## src/rtl/lc4_pkg.sv

```systemverilog
// Shared LC4 definitions: NZP bit positions, reset value and the branch-resolve FSM states.
package lc4_pkg;
    localparam int N_BIT = 2;
    localparam int Z_BIT = 1;
    localparam int P_BIT = 0;
    localparam logic [2:0] NZP_RESET = 3'b010;

    typedef enum logic [1:0] {
        IDLE = 2'd0,
        WAIT = 2'd1,
        DONE = 2'd2
    } br_state_e;
endpackage

```

## src/rtl/lc4_nzp_ctrl_if.sv

```systemverilog
// Decode / writeback / redirect bundle for the NZP controller.
interface lc4_nzp_ctrl_if #(parameter int CNT_W = 2);
    logic             set_valid;
    logic             set_ready;
    logic             wb_valid;
    logic [15:0]      wb_value;
    logic             br_valid;
    logic [2:0]       br_cond;
    logic             br_ready;
    logic             res_valid;
    logic             res_taken;
    logic             flush;
    logic [2:0]       nzp;
    logic [CNT_W-1:0] pending;
    logic             err_underflow;

    modport master (
        output set_valid, wb_valid, wb_value, br_valid, br_cond, flush,
        input  set_ready, br_ready, res_valid, res_taken, nzp, pending, err_underflow
    );

    modport slave (
        input  set_valid, wb_valid, wb_value, br_valid, br_cond, flush,
        output set_ready, br_ready, res_valid, res_taken, nzp, pending, err_underflow
    );
endinterface

```

## src/rtl/lc4_nzp.sv

```systemverilog
// Combinational NZP reducer: classifies a 16-bit two's-complement value as negative, zero or positive.
module lc4_nzp
    import lc4_pkg::*;
(
    input  logic [15:0] value,
    output logic [2:0]  nzp
);
    always_comb begin
        nzp = '0;
        if (value[15])
            nzp[N_BIT] = 1'b1;
        else if (value == 16'h0000)
            nzp[Z_BIT] = 1'b1;
        else
            nzp[P_BIT] = 1'b1;
    end
endmodule

```

## src/rtl/lc4_nzp_ctrl.sv

```systemverilog
// NZP register sequencer: scoreboards in-flight NZP writers and holds each BR until its older writers retire.
module lc4_nzp_ctrl
    import lc4_pkg::*;
#(
    parameter int MAX_INFLIGHT = 3,
    parameter int CNT_W        = 2
) (
    input  logic           clk,
    input  logic           rst_n,
    lc4_nzp_ctrl_if.slave  bus
);
    localparam logic [CNT_W-1:0] MAX_CNT = CNT_W'(MAX_INFLIGHT);

    br_state_e        state;
    logic [2:0]       nzp_q;
    logic [2:0]       cond_q;
    logic [CNT_W-1:0] pending_q;
    logic [CNT_W-1:0] wait_cnt;
    logic [CNT_W-1:0] pend_next;
    logic             res_valid_q;
    logic             res_taken_q;
    logic             err_q;
    logic             set_fire;
    logic             wb_ok;
    logic [2:0]       wb_nzp;

    lc4_nzp u_reduce (
        .value (bus.wb_value),
        .nzp   (wb_nzp)
    );

    // No writeback bypass into set_ready: issue sees only registered occupancy.
    assign set_fire  = bus.set_valid & (pending_q != MAX_CNT);
    assign wb_ok     = bus.wb_valid & (pending_q != '0);
    assign pend_next = pending_q + CNT_W'(set_fire) - CNT_W'(wb_ok);

    always_ff @(posedge clk or negedge rst_n) begin
        if (!rst_n) begin
            state       <= IDLE;
            nzp_q       <= NZP_RESET;
            cond_q      <= '0;
            pending_q   <= '0;
            wait_cnt    <= '0;
            res_valid_q <= 1'b0;
            res_taken_q <= 1'b0;
            err_q       <= 1'b0;
        end else if (bus.flush) begin
            state       <= IDLE;
            pending_q   <= '0;
            wait_cnt    <= '0;
            res_valid_q <= 1'b0;
        end else begin
            pending_q   <= pend_next;
            res_valid_q <= 1'b0;
            if (wb_ok)
                nzp_q <= wb_nzp;
            if (bus.wb_valid && (pending_q == '0))
                err_q <= 1'b1;
            case (state)
                IDLE: begin
                    // A set issued alongside the BR counts as older than it.
                    if (bus.br_valid) begin
                        cond_q   <= bus.br_cond;
                        wait_cnt <= pend_next;
                        state    <= WAIT;
                    end
                end
                WAIT: begin
                    if (wait_cnt == '0) begin
                        res_taken_q <= |(cond_q & nzp_q);
                        res_valid_q <= 1'b1;
                        state       <= DONE;
                    end else if (wb_ok) begin
                        wait_cnt <= wait_cnt - 1'b1;
                    end
                end
                DONE:    state <= IDLE;
                default: state <= IDLE;
            endcase
        end
    end

    assign bus.set_ready     = (pending_q != MAX_CNT);
    assign bus.br_ready      = (state == IDLE);
    assign bus.res_valid     = res_valid_q;
    assign bus.res_taken     = res_taken_q;
    assign bus.nzp           = nzp_q;
    assign bus.pending       = pending_q;
    assign bus.err_underflow = err_q;
endmodule

```

## src/flat_wrapper.sv

```systemverilog
// flat-port wrapper written by rule: the top's interface ports become plain ports
module lc4_nzp_ctrl_flat import lc4_pkg::*;
#(
    parameter int MAX_INFLIGHT = 3,
    parameter int CNT_W        = 2
)
  (clk, rst_n, bus_set_valid, bus_wb_valid, bus_wb_value, bus_br_valid, bus_br_cond, bus_flush, bus_set_ready, bus_br_ready, bus_res_valid, bus_res_taken, bus_nzp, bus_pending, bus_err_underflow);
  lc4_nzp_ctrl_if #(.CNT_W(CNT_W)) bus_i ();
  input  logic clk;
  input  logic rst_n;
  input wire logic [$bits(bus_i.set_valid)-1:0] bus_set_valid;
  input wire logic [$bits(bus_i.wb_valid)-1:0] bus_wb_valid;
  input wire logic [$bits(bus_i.wb_value)-1:0] bus_wb_value;
  input wire logic [$bits(bus_i.br_valid)-1:0] bus_br_valid;
  input wire logic [$bits(bus_i.br_cond)-1:0] bus_br_cond;
  input wire logic [$bits(bus_i.flush)-1:0] bus_flush;
  output wire logic [$bits(bus_i.set_ready)-1:0] bus_set_ready;
  output wire logic [$bits(bus_i.br_ready)-1:0] bus_br_ready;
  output wire logic [$bits(bus_i.res_valid)-1:0] bus_res_valid;
  output wire logic [$bits(bus_i.res_taken)-1:0] bus_res_taken;
  output wire logic [$bits(bus_i.nzp)-1:0] bus_nzp;
  output wire logic [$bits(bus_i.pending)-1:0] bus_pending;
  output wire logic [$bits(bus_i.err_underflow)-1:0] bus_err_underflow;
  assign bus_i.set_valid = bus_set_valid;
  assign bus_i.wb_valid = bus_wb_valid;
  assign bus_i.wb_value = bus_wb_value;
  assign bus_i.br_valid = bus_br_valid;
  assign bus_i.br_cond = bus_br_cond;
  assign bus_i.flush = bus_flush;
  assign bus_set_ready = bus_i.set_ready;
  assign bus_br_ready = bus_i.br_ready;
  assign bus_res_valid = bus_i.res_valid;
  assign bus_res_taken = bus_i.res_taken;
  assign bus_nzp = bus_i.nzp;
  assign bus_pending = bus_i.pending;
  assign bus_err_underflow = bus_i.err_underflow;
  lc4_nzp_ctrl #(.MAX_INFLIGHT(MAX_INFLIGHT), .CNT_W(CNT_W)) u_core (.clk(clk), .rst_n(rst_n), .bus(bus_i));
endmodule
```

## config.mk

```make
export PLATFORM = asap7
export DESIGN_NAME = lc4_nzp_ctrl_flat
export DESIGN_NICKNAME = d
export VERILOG_FILES = /design/src/rtl/lc4_pkg.sv /design/src/rtl/lc4_nzp_ctrl_if.sv /design/src/rtl/lc4_nzp.sv /design/src/rtl/lc4_nzp_ctrl.sv /design/src/flat_wrapper.sv
export SDC_FILE = /design/constraint.sdc
export NUM_CORES = 1
export LEC_CHECK = 0
export BUFFER_PORTS_ARGS = -buffer_cell BUFx2_ASAP7_75t_R
export CORE_ASPECT_RATIO = 0.9
export CORE_MARGIN = 1
export CORE_UTILIZATION = 49
export CORNER = BC
export DETAILED_ROUTE_END_ITERATION = 6
export GPL_TIMING_DRIVEN = 0
export HOLD_SLACK_MARGIN = 3.0
export PLACE_DENSITY = 0.77
export RECOVER_POWER = 100
export SLEW_MARGIN = 20
export SYNTH_ARGS = -nofsm -noshare
export SYNTH_HDL_FRONTEND = slang
export SYNTH_SLANG_ARGS = --single-unit
```

## constraint.sdc

```tcl
# times in ps, capacitances in fF
create_clock -name clk -period 340 [get_ports clk]
set_clock_uncertainty 10 [all_clocks]
set_input_delay 68 -clock clk [delete_from_list [all_inputs] [get_ports clk]]
set_output_delay 68 -clock clk [all_outputs]
set_load 2 [all_outputs]
```

## asap7_excerpts/config.mk

```make
# Excerpt of asap7/config.mk
# A value set with ?= is a default, which the design's own settings replace.
export DONT_USE_CELLS          = *x1p*_ASAP7* *xp*_ASAP7*
export DONT_USE_CELLS          += SDF* ICG*
export MIN_ROUTING_LAYER       ?= M2
export MIN_CLK_ROUTING_LAYER   ?= M4
export MAX_ROUTING_LAYER       ?= M7
```

## asap7_excerpts/tech.lef

```lef
# Excerpt of asap7/lef/asap7_tech_1x_201209.lef
LAYER M1
  TYPE ROUTING ;
  DIRECTION VERTICAL ;
  PITCH 0.036 ;
  WIDTH 0.018 ;
END M1
LAYER M2
  TYPE ROUTING ;
  DIRECTION HORIZONTAL ;
  WIDTH 0.018 ;
  PITCH 0.045 0.036 ;
END M2
LAYER M3
  TYPE ROUTING ;
  DIRECTION VERTICAL ;
  PITCH 0.036 ;
  WIDTH 0.018 ;
END M3
LAYER M4
  TYPE ROUTING ;
  DIRECTION HORIZONTAL ;
  PITCH 0.048 ;
  WIDTH 0.024 ;
END M4
LAYER M5
  TYPE ROUTING ;
  DIRECTION VERTICAL ;
  PITCH 0.048 ;
  WIDTH 0.024 ;
END M5
LAYER M6
  TYPE ROUTING ;
  DIRECTION HORIZONTAL ;
  PITCH 0.064 ;
  WIDTH 0.032 ;
END M6
LAYER M7
  TYPE ROUTING ;
  DIRECTION VERTICAL ;
  PITCH 0.064 ;
  WIDTH 0.032 ;
  TYPE ROUTING ;
  DIRECTION VERTICAL ;
END M7
# Excerpt of asap7/lef/asap7sc7p5t_28_R_1x_220121a.lef
SITE asap7sc7p5t
  CLASS CORE ;
  SIZE 0.054 BY 0.270 ;
END asap7sc7p5t
```

## asap7_excerpts/setRC.tcl

```tcl
# Excerpt of asap7/setRC.tcl
# Resistance in kohm and capacitance in fF, per um of wire. Final timing uses extracted values instead.
set_layer_rc -layer M2 -resistance 4.62311E-02 -capacitance 1.84542E-01
set_layer_rc -layer M3 -resistance 3.63251E-02 -capacitance 1.53955E-01
set_layer_rc -layer M4 -resistance 2.03083E-02 -capacitance 1.89434E-01
set_layer_rc -layer M5 -resistance 1.93005E-02 -capacitance 1.71593E-01
set_layer_rc -layer M6 -resistance 1.18619E-02 -capacitance 1.76146E-01
set_layer_rc -layer M7 -resistance 1.25311E-02 -capacitance 1.47030E-01
set_wire_rc -signal -resistance 3.23151E-02 -capacitance 1.73323E-01
set_wire_rc -clock -resistance 5.13971E-02 -capacitance 1.44549E-01
```

## asap7_excerpts/cells.lib

```liberty
/* An excerpt, not the whole library; the values are those that the flow read. Cells: for some kinds
   of gate, the type with the most instances after synthesis of the first run. Some cells of the
   worst setup path after synthesis of the first run are included. Some of that path's arcs have
   their delay table, with only the index points near the path's slews and loads. All files have the
   units and conditions of the first. Everything else is left out. */
/* asap7/lib/NLDM/asap7sc7p5t_AO_RVT_FF_nldm_211120.lib.gz */
library (asap7sc7p5t_AO_RVT_FF_nldm_211120) {
  delay_model : table_lookup;
  capacitive_load_unit (1,ff);
  leakage_power_unit : "1pW";
  time_unit : "1ps";
  voltage_unit : "1V";
  nom_temperature : 0;
  nom_voltage : 0.77;
  operating_conditions (PVT_0P77V_0C) {
    process : 1;
    temperature : 0;
    voltage : 0.77;
  }
  lu_table_template (delay_template_7x7_x1) {
    variable_1 : input_net_transition;
    variable_2 : total_output_net_capacitance;
  }
  cell (AO21x1_ASAP7_75t_R) {
    area : 0.08748;
    leakage_power () {
      value : 82.0151;
    }
    pin (Y) {
      direction : output;
      function : "(A1 * A2) + (B)";
      max_capacitance : 46.08;
    }
    pin (A1) {
      direction : input;
      capacitance : 0.620008;
    }
    pin (A2) {
      direction : input;
      capacitance : 0.634173;
    }
    pin (B) {
      direction : input;
      capacitance : 0.634463;
    }
  }
  cell (AO21x2_ASAP7_75t_R) {
    area : 0.10206;
    pin (Y) {
      direction : output;
      function : "(A1 * A2) + (B)";
      max_capacitance : 92.16;
      timing () {
        related_pin : "A2";
        timing_sense : positive_unate;
        timing_type : combinational;
        cell_rise (delay_template_7x7_x1) {
          index_1 ("10, 20");
          index_2 ("1.44, 2.88");
          values ( \
            "16.5757, 19.0694", \
            "19.1779, 21.6981" \
          );
        }
      }
    }
    pin (A1) {
      direction : input;
      capacitance : 0.619635;
    }
    pin (A2) {
      direction : input;
      capacitance : 0.635558;
    }
    pin (B) {
      direction : input;
      capacitance : 0.635811;
    }
  }
}
/* asap7/lib/NLDM/asap7sc7p5t_SIMPLE_RVT_FF_nldm_211120.lib.gz */
library (asap7sc7p5t_SIMPLE_RVT_FF_nldm_250407) {
  lu_table_template (delay_template_7x7) {
    variable_1 : input_net_transition;
    variable_2 : total_output_net_capacitance;
  }
  cell (NAND2x1_ASAP7_75t_R) {
    area : 0.08748;
    cell_leakage_power : 73.0228;
    leakage_power () {
      value : 73.0228;
    }
    pin (Y) {
      direction : output;
      function : "(!A) + (!B)";
      max_capacitance : 46.08;
    }
    pin (A) {
      direction : input;
      capacitance : 1.07898;
    }
    pin (B) {
      direction : input;
      capacitance : 1.08055;
    }
  }
  cell (NOR2x1_ASAP7_75t_R) {
    area : 0.08748;
    pin (Y) {
      direction : output;
      function : "(!A * !B)";
      max_capacitance : 46.08;
      timing () {
        related_pin : "A";
        timing_sense : negative_unate;
        timing_type : combinational;
        cell_rise (delay_template_7x7) {
          index_1 ("5, 10, 20");
          index_2 ("0.72, 1.44, 2.88, 5.76");
          values ( \
            "6.86443, 8.7756, 12.5136, 19.903", \
            "8.09743, 10.0696, 13.8263, 21.2394", \
            "9.68593, 12.0373, 16.2116, 23.694" \
          );
        }
      }
    }
    pin (A) {
      direction : input;
      capacitance : 1.08944;
    }
    pin (B) {
      direction : input;
      capacitance : 1.10419;
    }
  }
  cell (OR4x1_ASAP7_75t_R) {
    area : 0.10206;
    pin (Y) {
      direction : output;
      function : "(A) + (B) + (C) + (D)";
      max_capacitance : 46.08;
      timing () {
        related_pin : "D";
        timing_sense : positive_unate;
        timing_type : combinational;
        cell_fall (delay_template_7x7) {
          index_1 ("5, 10");
          index_2 ("0.72, 1.44");
          values ( \
            "25.4774, 28.3551", \
            "26.2724, 29.148" \
          );
        }
      }
    }
    pin (A) {
      direction : input;
      capacitance : 0.65693;
    }
    pin (B) {
      direction : input;
      capacitance : 0.613645;
    }
    pin (C) {
      direction : input;
      capacitance : 0.612334;
    }
    pin (D) {
      direction : input;
      capacitance : 0.630443;
    }
  }
  cell (OR5x1_ASAP7_75t_R) {
    area : 0.11664;
    pin (Y) {
      direction : output;
      function : "(A) + (B) + (C) + (D) + (E)";
      max_capacitance : 46.08;
      timing () {
        related_pin : "E";
        timing_sense : positive_unate;
        timing_type : combinational;
        cell_fall (delay_template_7x7) {
          index_1 ("5, 10, 20");
          index_2 ("0.72, 1.44");
          values ( \
            "31.5083, 34.6834", \
            "32.3439, 35.5111", \
            "33.7983, 36.968" \
          );
        }
      }
    }
    pin (A) {
      direction : input;
      capacitance : 0.56734;
    }
    pin (B) {
      direction : input;
      capacitance : 0.522478;
    }
    pin (C) {
      direction : input;
      capacitance : 0.520474;
    }
    pin (D) {
      direction : input;
      capacitance : 0.52088;
    }
    pin (E) {
      direction : input;
      capacitance : 0.561649;
    }
  }
}
/* asap7/lib/NLDM/asap7sc7p5t_SEQ_RVT_FF_nldm_220123.lib */
library (asap7sc7p5t_SEQ_RVT_FF_nldm_220123) {
  cell (DFFASRHQNx1_ASAP7_75t_R) {
    area : 0.37908;
    leakage_power () {
      value : 190.671;
    }
    pin (QN) {
      direction : output;
      function : "IQN";
      max_capacitance : 46.08;
    }
    pin (CLK) {
      direction : input;
      capacitance : 0.503152;
    }
    pin (D) {
      direction : input;
      capacitance : 0.623429;
    }
    pin (RESETN) {
      direction : input;
      capacitance : 0.802909;
    }
    pin (SETN) {
      direction : input;
      capacitance : 1.16446;
    }
    ff (IQN,IQNN) {
      clear : "!SETN";
      clocked_on : "CLK";
      next_state : "!D";
      preset : "!RESETN";
    }
  }
}
```

======== Yosys cells after proc, flatten, opt, wreduce, memory -nomap -nowiden ========
Index checks and enable logic that the tools add are counted.
operators by class
  multiplexer cells ....................... 17
  equality and inequality tests ........... 6
  $add $sub $neg .......................... 3
  reduce and logical (&&, ||, !) cells .... 14
  bitwise operators ....................... 4
operators by type and width
  cell                                               number
  2-to-1 mux 2 bit                                   9
  logical NOT 16 bit                                 1
  one-hot mux 2 bit (2 select lines)                 2
  logical NOT 2 bit                                  3
  2-to-1 mux 1 bit                                   6
  != test 3 x 2 -> 1 bit (second input constant)     2
  != test 3 bit (second input constant)              2
  AND reduction 2 bit                                3
  AND reduction 3 bit                                2
  AND reduction 4 bit                                1
  bitwise AND 3 bit                                  1
  nonzero test 3 bit                                 1
  OR reduction 3 bit                                 1
  adder 2 x 1 -> 2 bit                               1
  bitwise AND 1 bit                                  2
  == test 2 x 1 -> 1 bit (second input constant)     1
  != test 2 bit (second input constant)              1
  nonzero test 2 bit                                 1
  subtractor 2 x 1 -> 2 bit                          1
  subtractor 2 x 1 -> 2 bit (second input constant)  1
  logical AND 1 bit                                  1
  inverter 1 bit                                     1
word-level totals
  output and inout port bits .............. 10
  word-level logic and storage cells ...... 52
  input port bits ......................... 25
  register bits after elaboration ......... 15

======== Depth between registers and ports, before layout ========
Gate-level depths: netlist of the first run.
  depth after elaboration ................. 7
  mapped depth ............................ 5
  mapped depth without buffers ............ 5

======== Hierarchy ========
Synthesis of the first run repeated with hierarchy kept, for this count alone.
unflattened totals
  cells, all modules ...................... 92
  area, all modules ....................... 12.116 um^2
by module, submodules not included
  module        cells an instance  instances  area each (um^2)  sequential area each (um^2)
  lc4_nzp_ctrl  84                 1          11.372            5.686
  lc4_nzp       8                  1          0.744             0.000

======== Least setup slack after synthesis of the first run ========
OpenSTA, ideal clock, no wires.
  path type ............................... in2reg
  start ................................... input bus_wb_value[5]
  end ..................................... register u_core.nzp_q[1] (netlist: u_core.bus.nzp[1])
  stages .................................. 4
  slack ................................... 161.6 ps
  required time ........................... 315.4 ps
  setup time .............................. 14.6 ps
  arrival time ............................ 153.8 ps
  cell sequence ........................... OR4x1 -> OR5x1 -> NOR2x1 -> AO21x2
between the ends
  word-level cells in the longest chain between the ends .. 3
ends and longest elaborated chain
  item                  line                RTL
  from (decl)           flat_wrapper.sv:13  input wire logic [$bits(bus_i.wb_value)-1:0] bus_wb_value;
  logical NOT 16 bit    lc4_nzp.sv:12       else if (value == 16'h0000)
  2-to-1 mux 1 bit      lc4_nzp.sv:12
  2-to-1 mux 2 bit      lc4_nzp.sv:10       if (value[15])
  to (signal assigned)  lc4_nzp_ctrl.sv:56  nzp_q <= wb_nzp;
  to (decl)             lc4_nzp_ctrl.sv:15  logic [2:0] nzp_q;
Every way passes these cells.
A chain may end at the register's enable or synchronous reset.

======== Worst setup path after layout of the first run ========
  start ................................... register u_core.pending_q[0] (netlist: u_core.bus.pending[0])
  end ..................................... output bus_set_ready
between the ends
  word-level cells in the longest chain between the ends .. 1
ends and longest elaborated chain
  item                    line                RTL
  from (decl)             lc4_nzp_ctrl.sv:17  logic [CNT_W-1:0] pending_q;
  from (signal assigned)  lc4_nzp_ctrl.sv:53  pending_q <= pend_next;
  != test 2 bit           lc4_nzp_ctrl.sv:83  assign bus.set_ready = (pending_q != MAX_CNT);
  to (decl)               flat_wrapper.sv:17  output wire logic [$bits(bus_i.set_ready)-1:0] bus_set_ready;
Every way passes these cells.

======== Cells and area after synthesis of the first run, for the excerpt's cell types ========
instances and area
  cell              number  area (um^2)
  DFFASRHQNx1       15      5.686
  AO21x1            9       0.787
  NAND2x1           8       0.700
  NOR2x1            8       0.700
  OR5x1             2       0.233
  OR4x1             2       0.204
  AO21x2            1       0.102
  other types (20)  45      4.564
  all cells         90      12.976

======== Slew, load and delay along the worst setup path after synthesis of the first run ========
OpenSTA, ideal clock, no wires.
start of the path
  path type ............................... in2reg
  input arrival ........................... 68.0 ps
arc by arc
  cell    timing arc  transitions   slew at the input (ps)  load capacitance (fF)  cell delay (ps)  output arrival (ps)
  OR4x1   D to Y      fall to fall  0.0                     0.56                   24.0             92.0
  OR5x1   E to Y      fall to fall  9.1                     1.09                   33.8             125.9
  NOR2x1  A to Y      fall to rise  13.4                    1.71                   11.5             137.3
  AO21x2  A2 to Y     rise to rise  14.9                    0.62                   16.4             153.8
end of the path
  arrival time ............................ 153.8 ps
  required time ........................... 315.4 ps
  slack ................................... 161.6 ps

==> flow_summary.json, run 1 <==
{
  "cts_tree": "built",
  "power_density_nw_per_um2": 11800,
  "drc": 0,
  "dpl_cell_area_um2": 17.1,
  "areaGrowthSynthToFinish_pct": 31.0,
  "peakVddDrop_uv": 4720,
  "ys_warn_count": 1,
  "post_cts_resized": 0,
  "gp_congestion": 0.509,
  "ys_seq_area_frac": 0.438,
  "syn-cell-area_um2": 13.0,
  "grt_max_degree": 16,
  "synth.ff_latch_count": 15,
  "relSlewSlack": 0.844,
  "netlist_instances": 90,
  "dp_hpwl_um": 207,
  "final_cell_area_um2": 17.0,
  "critical_path_arrival_ps": 134,
  "finalHoldViolCount": 0,
  "drive_above_1_share": 0.408,
  "seq_area_um2": 5.69,
  "numCtsBuffers": 3,
  "tightest_slew_ps": 50.0,
  "clkLatencyLatePin_ps": 33,
  "finalCriticalPeriod_ps": 212,
  "tns_ps": 0,
  "track_usage": 0.0603,
  "worstPathMaxFanout": 6,
  "drt_iter0_drc": 4,
  "synth_top_area_frac": 0.438,
  "setup_violations": 0,
  "rows": 17,
  "cts_hold_buffers": 0,
  "pin_count": 35,
  "synth_area_leaders": "DFFASRHQNx1, AO21x1, NAND2x1",
  "synth_flop_cell": "DFFASRHQNx1",
  "timing.final.crit_share": 0.623,
  "overflow": 0,
  "cts_sinks": 15,
  "first_global_vias": 967,
  "fp.dieW_um": 7.42,
  "min_path_type": "primary input to async pin",
  "cts_buffer_depth": 2,
  "dieArea_um2": 51.1,
  "slew_viol_final": 0,
  "routed_via_density": 5.66,
  "yosysTopAreaCell": "DFFASRHQNx1",
  "rsz0062_at_grt": "false",
  "startpoint_type": "flip-flop",
  "leakagePower_nw": 8.31,
  "cts_setup_buffers": 0,
  "num_vias": 997,
  "io_buffers": 34,
  "grt_pass1_wl_um": 407,
  "start_util": 0.529,
  "ant_nets": 0,
  "multiInputGateArea_um2": 6.39,
  "wl_um": 252,
  "h-tree-depth": 1,
  "diodes": 0,
  "first_pass_iters": 2,
  "avgRoutedWirePerCell_um": 1.43,
  "required_ps": 262,
  "die_h_um": 6.88,
  "path_class": "flip-flop to output pin",
  "maxCapViolCount": 0,
  "avgSynthCellArea_um2": 0.144,
  "n_fill_cell": 144,
  "cts_root_buffer": "BUFx2",
  "yosys-top-cells-count": "DFFASRHQNx1, AO21x1, NAND2x1, NOR2x1, INVx1",
  "postSynth.asyncResetShare": 1.00,
  "fin_nets": 168,
  "fmax_mhz": 4720,
  "coreArea_um2": 24.5,
  "synth_cell_types": 27,
  "clk_pin_slew_worst_paths_ps": 23,
  "hold_ws_ps": 26.0,
  "cp-end-kind": "output pin",
  "synth_most_common_cell": "DFFASRHQNx1",
  "outcome": "finished, final reports clean"
}
-- logic make-up (layout without fill, tap and decap cells) --
family,count (synthesis),count (layout),synth area share
AO/OA/AOI/OAI,24,24,0.200
XOR/XNOR,1,1,0.0124
AND/OR/NAND/NOR,38,38,0.303
buffers and inverters,11,49,0.0427
flip-flops,15,15,0.438
other,1,15,0.00337
-- layout by cell type, fill, tap and decap left out, types with 3 or more instances in the layout --
| master | Yosys | final |
|---|---|---|
| BUFx2 | 0 | 37 |
| DFFASRHQNx1 | 15 | 15 |
| TIEHIx1 | 1 | 15 |
| INVx1 | 7 | 10 |
| AO21x1 | 9 | 9 |
| NOR2x1 | 8 | 8 |
| NAND2x1 | 8 | 8 |
| AND2x2 | 6 | 7 |
| OA21x2 | 5 | 5 |
| OAI21x1 | 4 | 4 |
| AND3x1 | 0 | 3 |
-- area by class of cell --
cell class              count  area share
clock inverters             1     0.00515
tie cells                  15      0.0386
well taps                  34      0.0583
clock buffers               3      0.0129
flip-flops and latches     15       0.334
multi-input cells          63       0.376
inverters                  11      0.0292
repair buffers             34       0.146
-- sequential cells by signal (all words and copies together), names as in the netlist --
| name | cells |
|---|---|
| u_core.bus.err_underflow | 1 |
| u_core.bus.nzp | 3 |
| u_core.bus.pending | 2 |
| u_core.bus.res_taken | 1 |
| u_core.bus.res_valid | 1 |
| u_core.cond_q | 3 |
| u_core.state | 2 |
| u_core.wait_cnt | 2 |
-- worst max-delay path, cell delays in order (launching register included) --
cell	delay (ps)
DFFASRHQNx1	61
OR2x2	24
BUFx2	15
-- stage by stage --
stage / utilization / power [mW] / std cells / worst slack (ps)
floorplan: - / 0.143 / 104 / 162
global placement: 0.695 / 0.164 / 172 / 148
detailed placement: 0.695 / 0.165 / 172 / 148
CTS: 0.708 / 0.203 / 176 / 128
global route: 0.693 / 0.207 / 176 / 125
finish: 0.693 / 0.200 / 176 / 128
-- power by group --
part / internal [mW] / switching [mW] / total [mW] / leakage, nW
Clock: 0.0139 / 0.0256 / 0.0395 / 0.196
Combinational: 0.0414 / 0.0355 / 0.0770 / 6.43
Sequential: 0.0716 / 0.0123 / 0.0839 / 1.68
Total: 0.127 / 0.0735 / 0.200 / 8.31
-- layer usage --
layer	routed length (um)	GRT usage	vias up	share of wire
M2	95	0.123	521	0.38
M1	-	-	396	-
M5	13	0.0290	0	0.052
M4	31	0.0385	16	0.12
M7	0	0	-	0
M3	111	0.108	64	0.44
M6	0	0	0	0
-- path summary, 6_finish.rpt --
check / startpoint / end / slack (ps) / cells after the start
min in group clk: u_core.bus.err_underflow$_DFFE_PN0P_ / u_core.bus.err_underflow$_DFFE_PN0P_ / 28 / 1
min reg2reg: u_core.bus.err_underflow$_DFFE_PN0P_ / u_core.bus.err_underflow$_DFFE_PN0P_ / 28 / 1
max reg2reg: u_core.state[0]$_DFFE_PN0P_ / u_core.wait_cnt[0]$_DFFE_PN0P_ / 168 / 5
max: u_core.bus.pending[0]$_DFF_PN0_ / bus_set_ready / 128 / 2
min: rst_n / u_core.bus.res_taken$_DFFE_PN0P_ / 26 / 1
max in group asynchronous: rst_n / u_core.bus.nzp[1]$_DFFE_PN1P_ / 265 / 1
Note: power is estimated with default switching activity, not from simulation.
==> inputs of run 2 (changes only) <==
--- a/config.mk
+++ b/config.mk
@@ -5,6 +5,7 @@
 export SDC_FILE = /design/constraint.sdc
 export NUM_CORES = 1
 export LEC_CHECK = 0
+export ABC_AREA = 1
 export BUFFER_PORTS_ARGS = -buffer_cell BUFx2_ASAP7_75t_R
 export CORE_ASPECT_RATIO = 0.9
 export CORE_MARGIN = 1
==> constraint.sdc (replaced) <==
# times in ps, capacitances in fF
create_clock -name clk -period 200 [get_ports clk]
set_clock_uncertainty 10 [all_clocks]
set_input_delay 40 -clock clk [delete_from_list [all_inputs] [get_ports clk]]
set_output_delay 40 -clock clk [all_outputs]
set_load 2 [all_outputs]
==> flow_summary.json, run 2 <==
{
  "place_ws_ps": 31.5,
  "layout_commonest_cell": "BUFx2",
  "syn-cell-area_um2": 13.5,
  "fin_nets": 178,
  "netlist_instances": 100,
  "grt_max_degree": 16,
  "coreArea_um2": 26.8,
  "overflow": 0,
  "cts_hold_buffers": 1,
  "slew_viol_final": 0,
  "h-tree-depth": 1,
  "tightest_slew_ps": 49.0,
  "rsz0062_at_grt": "false",
  "synth.ff_latch_count": 15,
  "relSlewSlack": 0.847,
  "synth_top_area_frac": 0.420,
  "cts_sinks": 15,
  "synth_area_leaders": "DFFASRHQNx1, NAND2x1, NOR2x1",
  "avgSynthCellArea_um2": 0.135,
  "drt_iter0_drc": 10,
  "track_usage": 0.0595,
  "cts_setup_buffers": 0,
  "startpoint_type": "flip-flop",
  "cts_tree": "built",
  "tns_ps": 0,
  "synth_flop_cell": "DFFASRHQNx1",
  "min_path_type": "primary input to flip-flop",
  "numCtsBuffers": 3,
  "first_pass_iters": 3,
  "fp.dieW_um": 7.54,
  "path_class": "flip-flop to output pin",
  "post_cts_resized": 0,
  "ys_seq_area_frac": 0.420,
  "peakVddDrop_uv": 6630,
  "cts_root_buffer": "BUFx2",
  "ant_nets": 0,
  "maxCapViolCount": 0,
  "postSynth.asyncResetShare": 1.00,
  "drc": 0,
  "setup_violations": 0,
  "clk_pin_slew_worst_paths_ps": 22,
  "power_density_nw_per_um2": 18500,
  "dp_hpwl_um": 201,
  "pin_count": 35,
  "num_vias": 989,
  "critical_path_arrival_ps": 134,
  "fmax_mhz": 5430,
  "dieArea_um2": 52.7,
  "synth_cell_types": 23,
  "grt_pass1_wl_um": 409,
  "clkLatencyLatePin_ps": 33,
  "outcome": "finished, final reports clean",
  "first_global_vias": 1086,
  "rows": 18,
  "ys_warn_count": 1,
  "diodes": 0,
  "areaGrowthSynthToFinish_pct": 30.2,
  "wl_um": 233,
  "timing.final.crit_share": 0.922,
  "drive_above_1_share": 0.336,
  "finalHoldViolCount": 0,
  "finalWorstSetupSlack_ps": 15.7,
  "worstPathMaxFanout": 3,
  "final_cell_mix": "BUFx2, INVx1, DFFASRHQNx1, TIEHIx1",
  "cts_buffer_depth": 2,
  "finalCriticalPeriod_ps": 184,
  "cp-end-kind": "output pin",
  "die_h_um": 6.99,
  "yosysTopAreaCell": "DFFASRHQNx1",
  "avgRoutedWirePerCell_um": 1.24,
  "io_buffers": 33,
  "routed_via_density": 5.26,
  "leakagePower_nw": 8.36,
  "yosys-top-cells-count": "INVx1, DFFASRHQNx1, NAND2x1, NOR2x1, AO21x1",
  "synth_most_common_cell": "INVx1",
  "required_ps": 150,
  "start_util": 0.505,
  "gp_congestion": 0.488
}
run 2: cells by family after synthesis:
logic type      Yosys count  synth area share
compound gates           19             0.150
other cells               1           0.00323
simple gates             42             0.334
flops                    15             0.420
buf+inv                  23            0.0927
run 2: per-layer routing:
layer  share of wire  GRT usage  wire (um)  up-vias
M1                 -          -          -      401
M2              0.38      0.120         88      516
M3              0.45      0.111        104       47
M4             0.073     0.0185         17       25
M5             0.094     0.0464         22        0
M6                 0          0          0        0
M7                 0          0          0        -
run 2: final timing paths:
path / startpoint / endpoint / slack, ps / depth (start not counted)
worst max-delay path: u_core.state[0]$_DFFE_PN0P_ / bus_br_ready / 16 / 3
worst min-delay path: bus_flush / u_core.state[0]$_DFFE_PN0P_ / 3 / 2
worst min register to register: u_core.bus.err_underflow$_DFFE_PN0P_ / u_core.bus.err_underflow$_DFFE_PN0P_ / 27 / 1
worst max register to register: u_core.state[1]$_DFFE_PN0P_ / u_core.wait_cnt[1]$_DFFE_PN0P_ / 24 / 7
max in group asynchronous: rst_n / u_core.bus.nzp[1]$_DFFE_PN1P_ / 142 / 2
min in group asynchronous: rst_n / u_core.bus.err_underflow$_DFFE_PN0P_ / 10 / 2
run 2: critical path, stage by stage (launching register included):
cell and delay [ps]:
DFFASRHQNx1 61, NAND2x2 18, INVx1 7, BUFx2 15
run 2: cell type report:
| cell class | count | area [um2] |
|---|---|---|
| multi-input combinational | 61 | 6.31 |
| buffer | 1 | 0.146 |
| clock inverter | 1 | 0.0875 |
| tap | 36 | 1.05 |
| sequential | 15 | 5.69 |
| clock buffer | 3 | 0.219 |
| timing repair buffer | 34 | 2.48 |
| tie | 15 | 0.656 |
| inverter | 22 | 0.977 |
| fill | 170 | 9.16 |
run 2: report_power, final:
part	total (mW)	internal (mW)	switching (mW)
Combinational	0.125	0.0575	0.0674
Clock	0.0655	0.0235	0.0419
Sequential	0.136	0.119	0.0171
Total	0.326	0.200	0.126
run 2: stage by stage:
step / power, mW / cells / utilization / instance area [um2] / hold slack, ps
CTS: 0.333 / 188 / 0.672 / 18.0 / 3.27
global placement: 0.267 / 183 / 0.657 / 17.6 / 27.2
floorplan: 0.233 / 114 / - / 14.1 / 4.21
detailed placement: 0.269 / 183 / 0.657 / 17.6 / 27.3
global route: 0.339 / 188 / 0.658 / 17.6 / 2.14
finish: 0.326 / 188 / 0.658 / 17.6 / 2.75
==> inputs of run 3 (changes only) <==
--- a/config.mk
+++ b/config.mk
@@ -5,7 +5,6 @@
 export SDC_FILE = /design/constraint.sdc
 export NUM_CORES = 1
 export LEC_CHECK = 0
-export ABC_AREA = 1
 export BUFFER_PORTS_ARGS = -buffer_cell BUFx2_ASAP7_75t_R
 export CORE_ASPECT_RATIO = 0.9
 export CORE_MARGIN = 1
==> flow_summary.json, run 3 (synthesis results as in run 1) <==
{
  "first_global_vias": 967,
  "diodes": 0,
  "drt_iter0_drc": 12,
  "ant_nets": 0,
  "critical_path_arrival_ps": 134,
  "track_usage": 0.0603,
  "drc": 0,
  "worstPathMaxFanout": 6,
  "required_ps": 150,
  "areaGrowthSynthToFinish_pct": 31.7,
  "timing.final.crit_share": 0.919,
  "outcome": "finished, final reports clean",
  "first_pass_iters": 2,
  "layout_commonest_cell": "BUFx2",
  "slew_viol_final": 0,
  "startpoint_type": "flip-flop",
  "pin_count": 35,
  "io_buffers": 34,
  "gp_congestion": 0.509,
  "peakVddDrop_uv": 8030,
  "relSlewSlack": 0.845,
  "p_int_uw": 216,
  "dp_hpwl_um": 207,
  "routed_via_density": 5.63,
  "overflow": 0,
  "cts_buffer_depth": 2,
  "numCtsBuffers": 3,
  "die_h_um": 6.88,
  "min_path_type": "primary input to flip-flop",
  "maxCapViolCount": 0,
  "p_clk_frac": 0.197,
  "power_density_nw_per_um2": 20000,
  "avgRoutedWirePerCell_um": 1.42,
  "pwr-share-seq": 0.418,
  "max_stage_delay_ps": 61,
  "clkLatencyLatePin_ps": 33,
  "leakagePower_nw": 8.36,
  "grt_max_degree": 16,
  "drive_above_1_share": 0.420,
  "final_cell_area_um2": 17.1,
  "tns_ps": 0,
  "cp-end-kind": "output pin",
  "final_cell_mix": "BUFx2, DFFASRHQNx1, TIEHIx1",
  "cts_tree": "built",
  "wl_um": 252,
  "dpl_cell_area_um2": 17.1,
  "crit_chain": "OR2x2 -> BUFx2",
  "setup_violations": 0,
  "fin_util": 0.696,
  "finalHoldViolCount": 0,
  "rsz0062_at_grt": "false",
  "fp.dieW_um": 7.42,
  "cts_setup_buffers": 0,
  "coreArea_um2": 24.5,
  "grt_pass1_wl_um": 407,
  "post_cts_resized": 0,
  "p_sw_uw": 125,
  "place_ws_ps": 36.3,
  "cpMaxStageDelayCell": "DFFASRHQNx1",
  "n_fill_cell": 143,
  "tightest_slew_ps": 49.6,
  "cts_sinks": 15,
  "start_util": 0.529,
  "fmax_mhz": 5440,
  "h-tree-depth": 1,
  "path_class": "flip-flop to output pin",
  "clk_pin_slew_worst_paths_ps": 24,
  "cts_hold_buffers": 1,
  "num_vias": 997,
  "rows": 17,
  "cts_root_buffer": "BUFx2",
  "fin_nets": 169,
  "switching_share": 0.367,
  "finalWorstSetupSlack_ps": 16.2,
  "p_comb_frac": 0.385,
  "finalCriticalPeriod_ps": 184,
  "dieArea_um2": 51.1,
  "power_uw": 341
}
-- run 3: path summary, 6_finish.rpt --
| kind | cells after the start | endpoint | slack, ps | start |
|---|---|---|---|---|
| hold / removal | 2 | u_core.cond_q[2]$_DFFE_PN0P_ | 6 | bus_br_cond[2] |
| setup reg to reg | 5 | u_core.wait_cnt[0]$_DFFE_PN0P_ | 28 | u_core.state[0]$_DFFE_PN0P_ |
| setup / recovery | 2 | bus_set_ready | 16 | u_core.bus.pending[0]$_DFF_PN0_ |
| min in group asynchronous | 2 | u_core.bus.res_taken$_DFFE_PN0P_ | 9 | rst_n |
| max in group asynchronous | 2 | u_core.bus.nzp[1]$_DFFE_PN1P_ | 142 | rst_n |
| hold reg to reg | 1 | u_core.bus.err_underflow$_DFFE_PN0P_ | 28 | u_core.bus.err_underflow$_DFFE_PN0P_ |
-- run 3: layout make-up --
| type | instances | area [um2] | share of cell area |
|---|---|---|---|
| Tap cell | 34 | 0.991 | 0.0580 |
| Multi-Input combinational cell | 63 | 6.39 | 0.374 |
| Clock buffer | 3 | 0.219 | 0.0128 |
| Inverter | 11 | 0.510 | 0.0299 |
| Timing Repair Buffer | 35 | 2.55 | 0.149 |
| Sequential cell | 15 | 5.69 | 0.333 |
| Clock inverter | 1 | 0.0875 | 0.00512 |
| Tie cell | 15 | 0.656 | 0.0384 |
-- run 3: metrics by stage --
stage          hold slack (ps)  cells
2_1_floorplan             4.21    104
3_3_place_gp              27.3    172
3_5_place_dp              27.8    172
4_1_cts                   6.84    177
5_1_grt                   5.63    177
6_report                  6.43    177
-- run 3: critical path, delay by kind of cell (launching register included) --
| kind | cells | cell delay (ps) |
|---|---|---|
| buf+inv | 1 | 15 |
| flops | 1 | 61 |
| simple gates | 1 | 24 |
-- run 3: power by group through the flow --
stage / registers (mW) / clock network (mW) / logic, mW
finish: 0.143 / 0.0672 / 0.131
global route: 0.144 / 0.0696 / 0.138
CTS: 0.144 / 0.0665 / 0.135
detailed placement: 0.147 / 0 / 0.134
global placement: 0.146 / 0 / 0.133
floorplan: 0.143 / 0 / 0.100
-- run 3: per-layer routing --
layer | vias to the layer above | routed length [um] | track usage
M7 | - | 0 | 0
M6 | 0 | 0 | 0
M5 | 0 | 13 | 0.0290
M4 | 16 | 31 | 0.0385
M3 | 64 | 111 | 0.108
M2 | 519 | 95 | 0.123
M1 | 398 | - | -
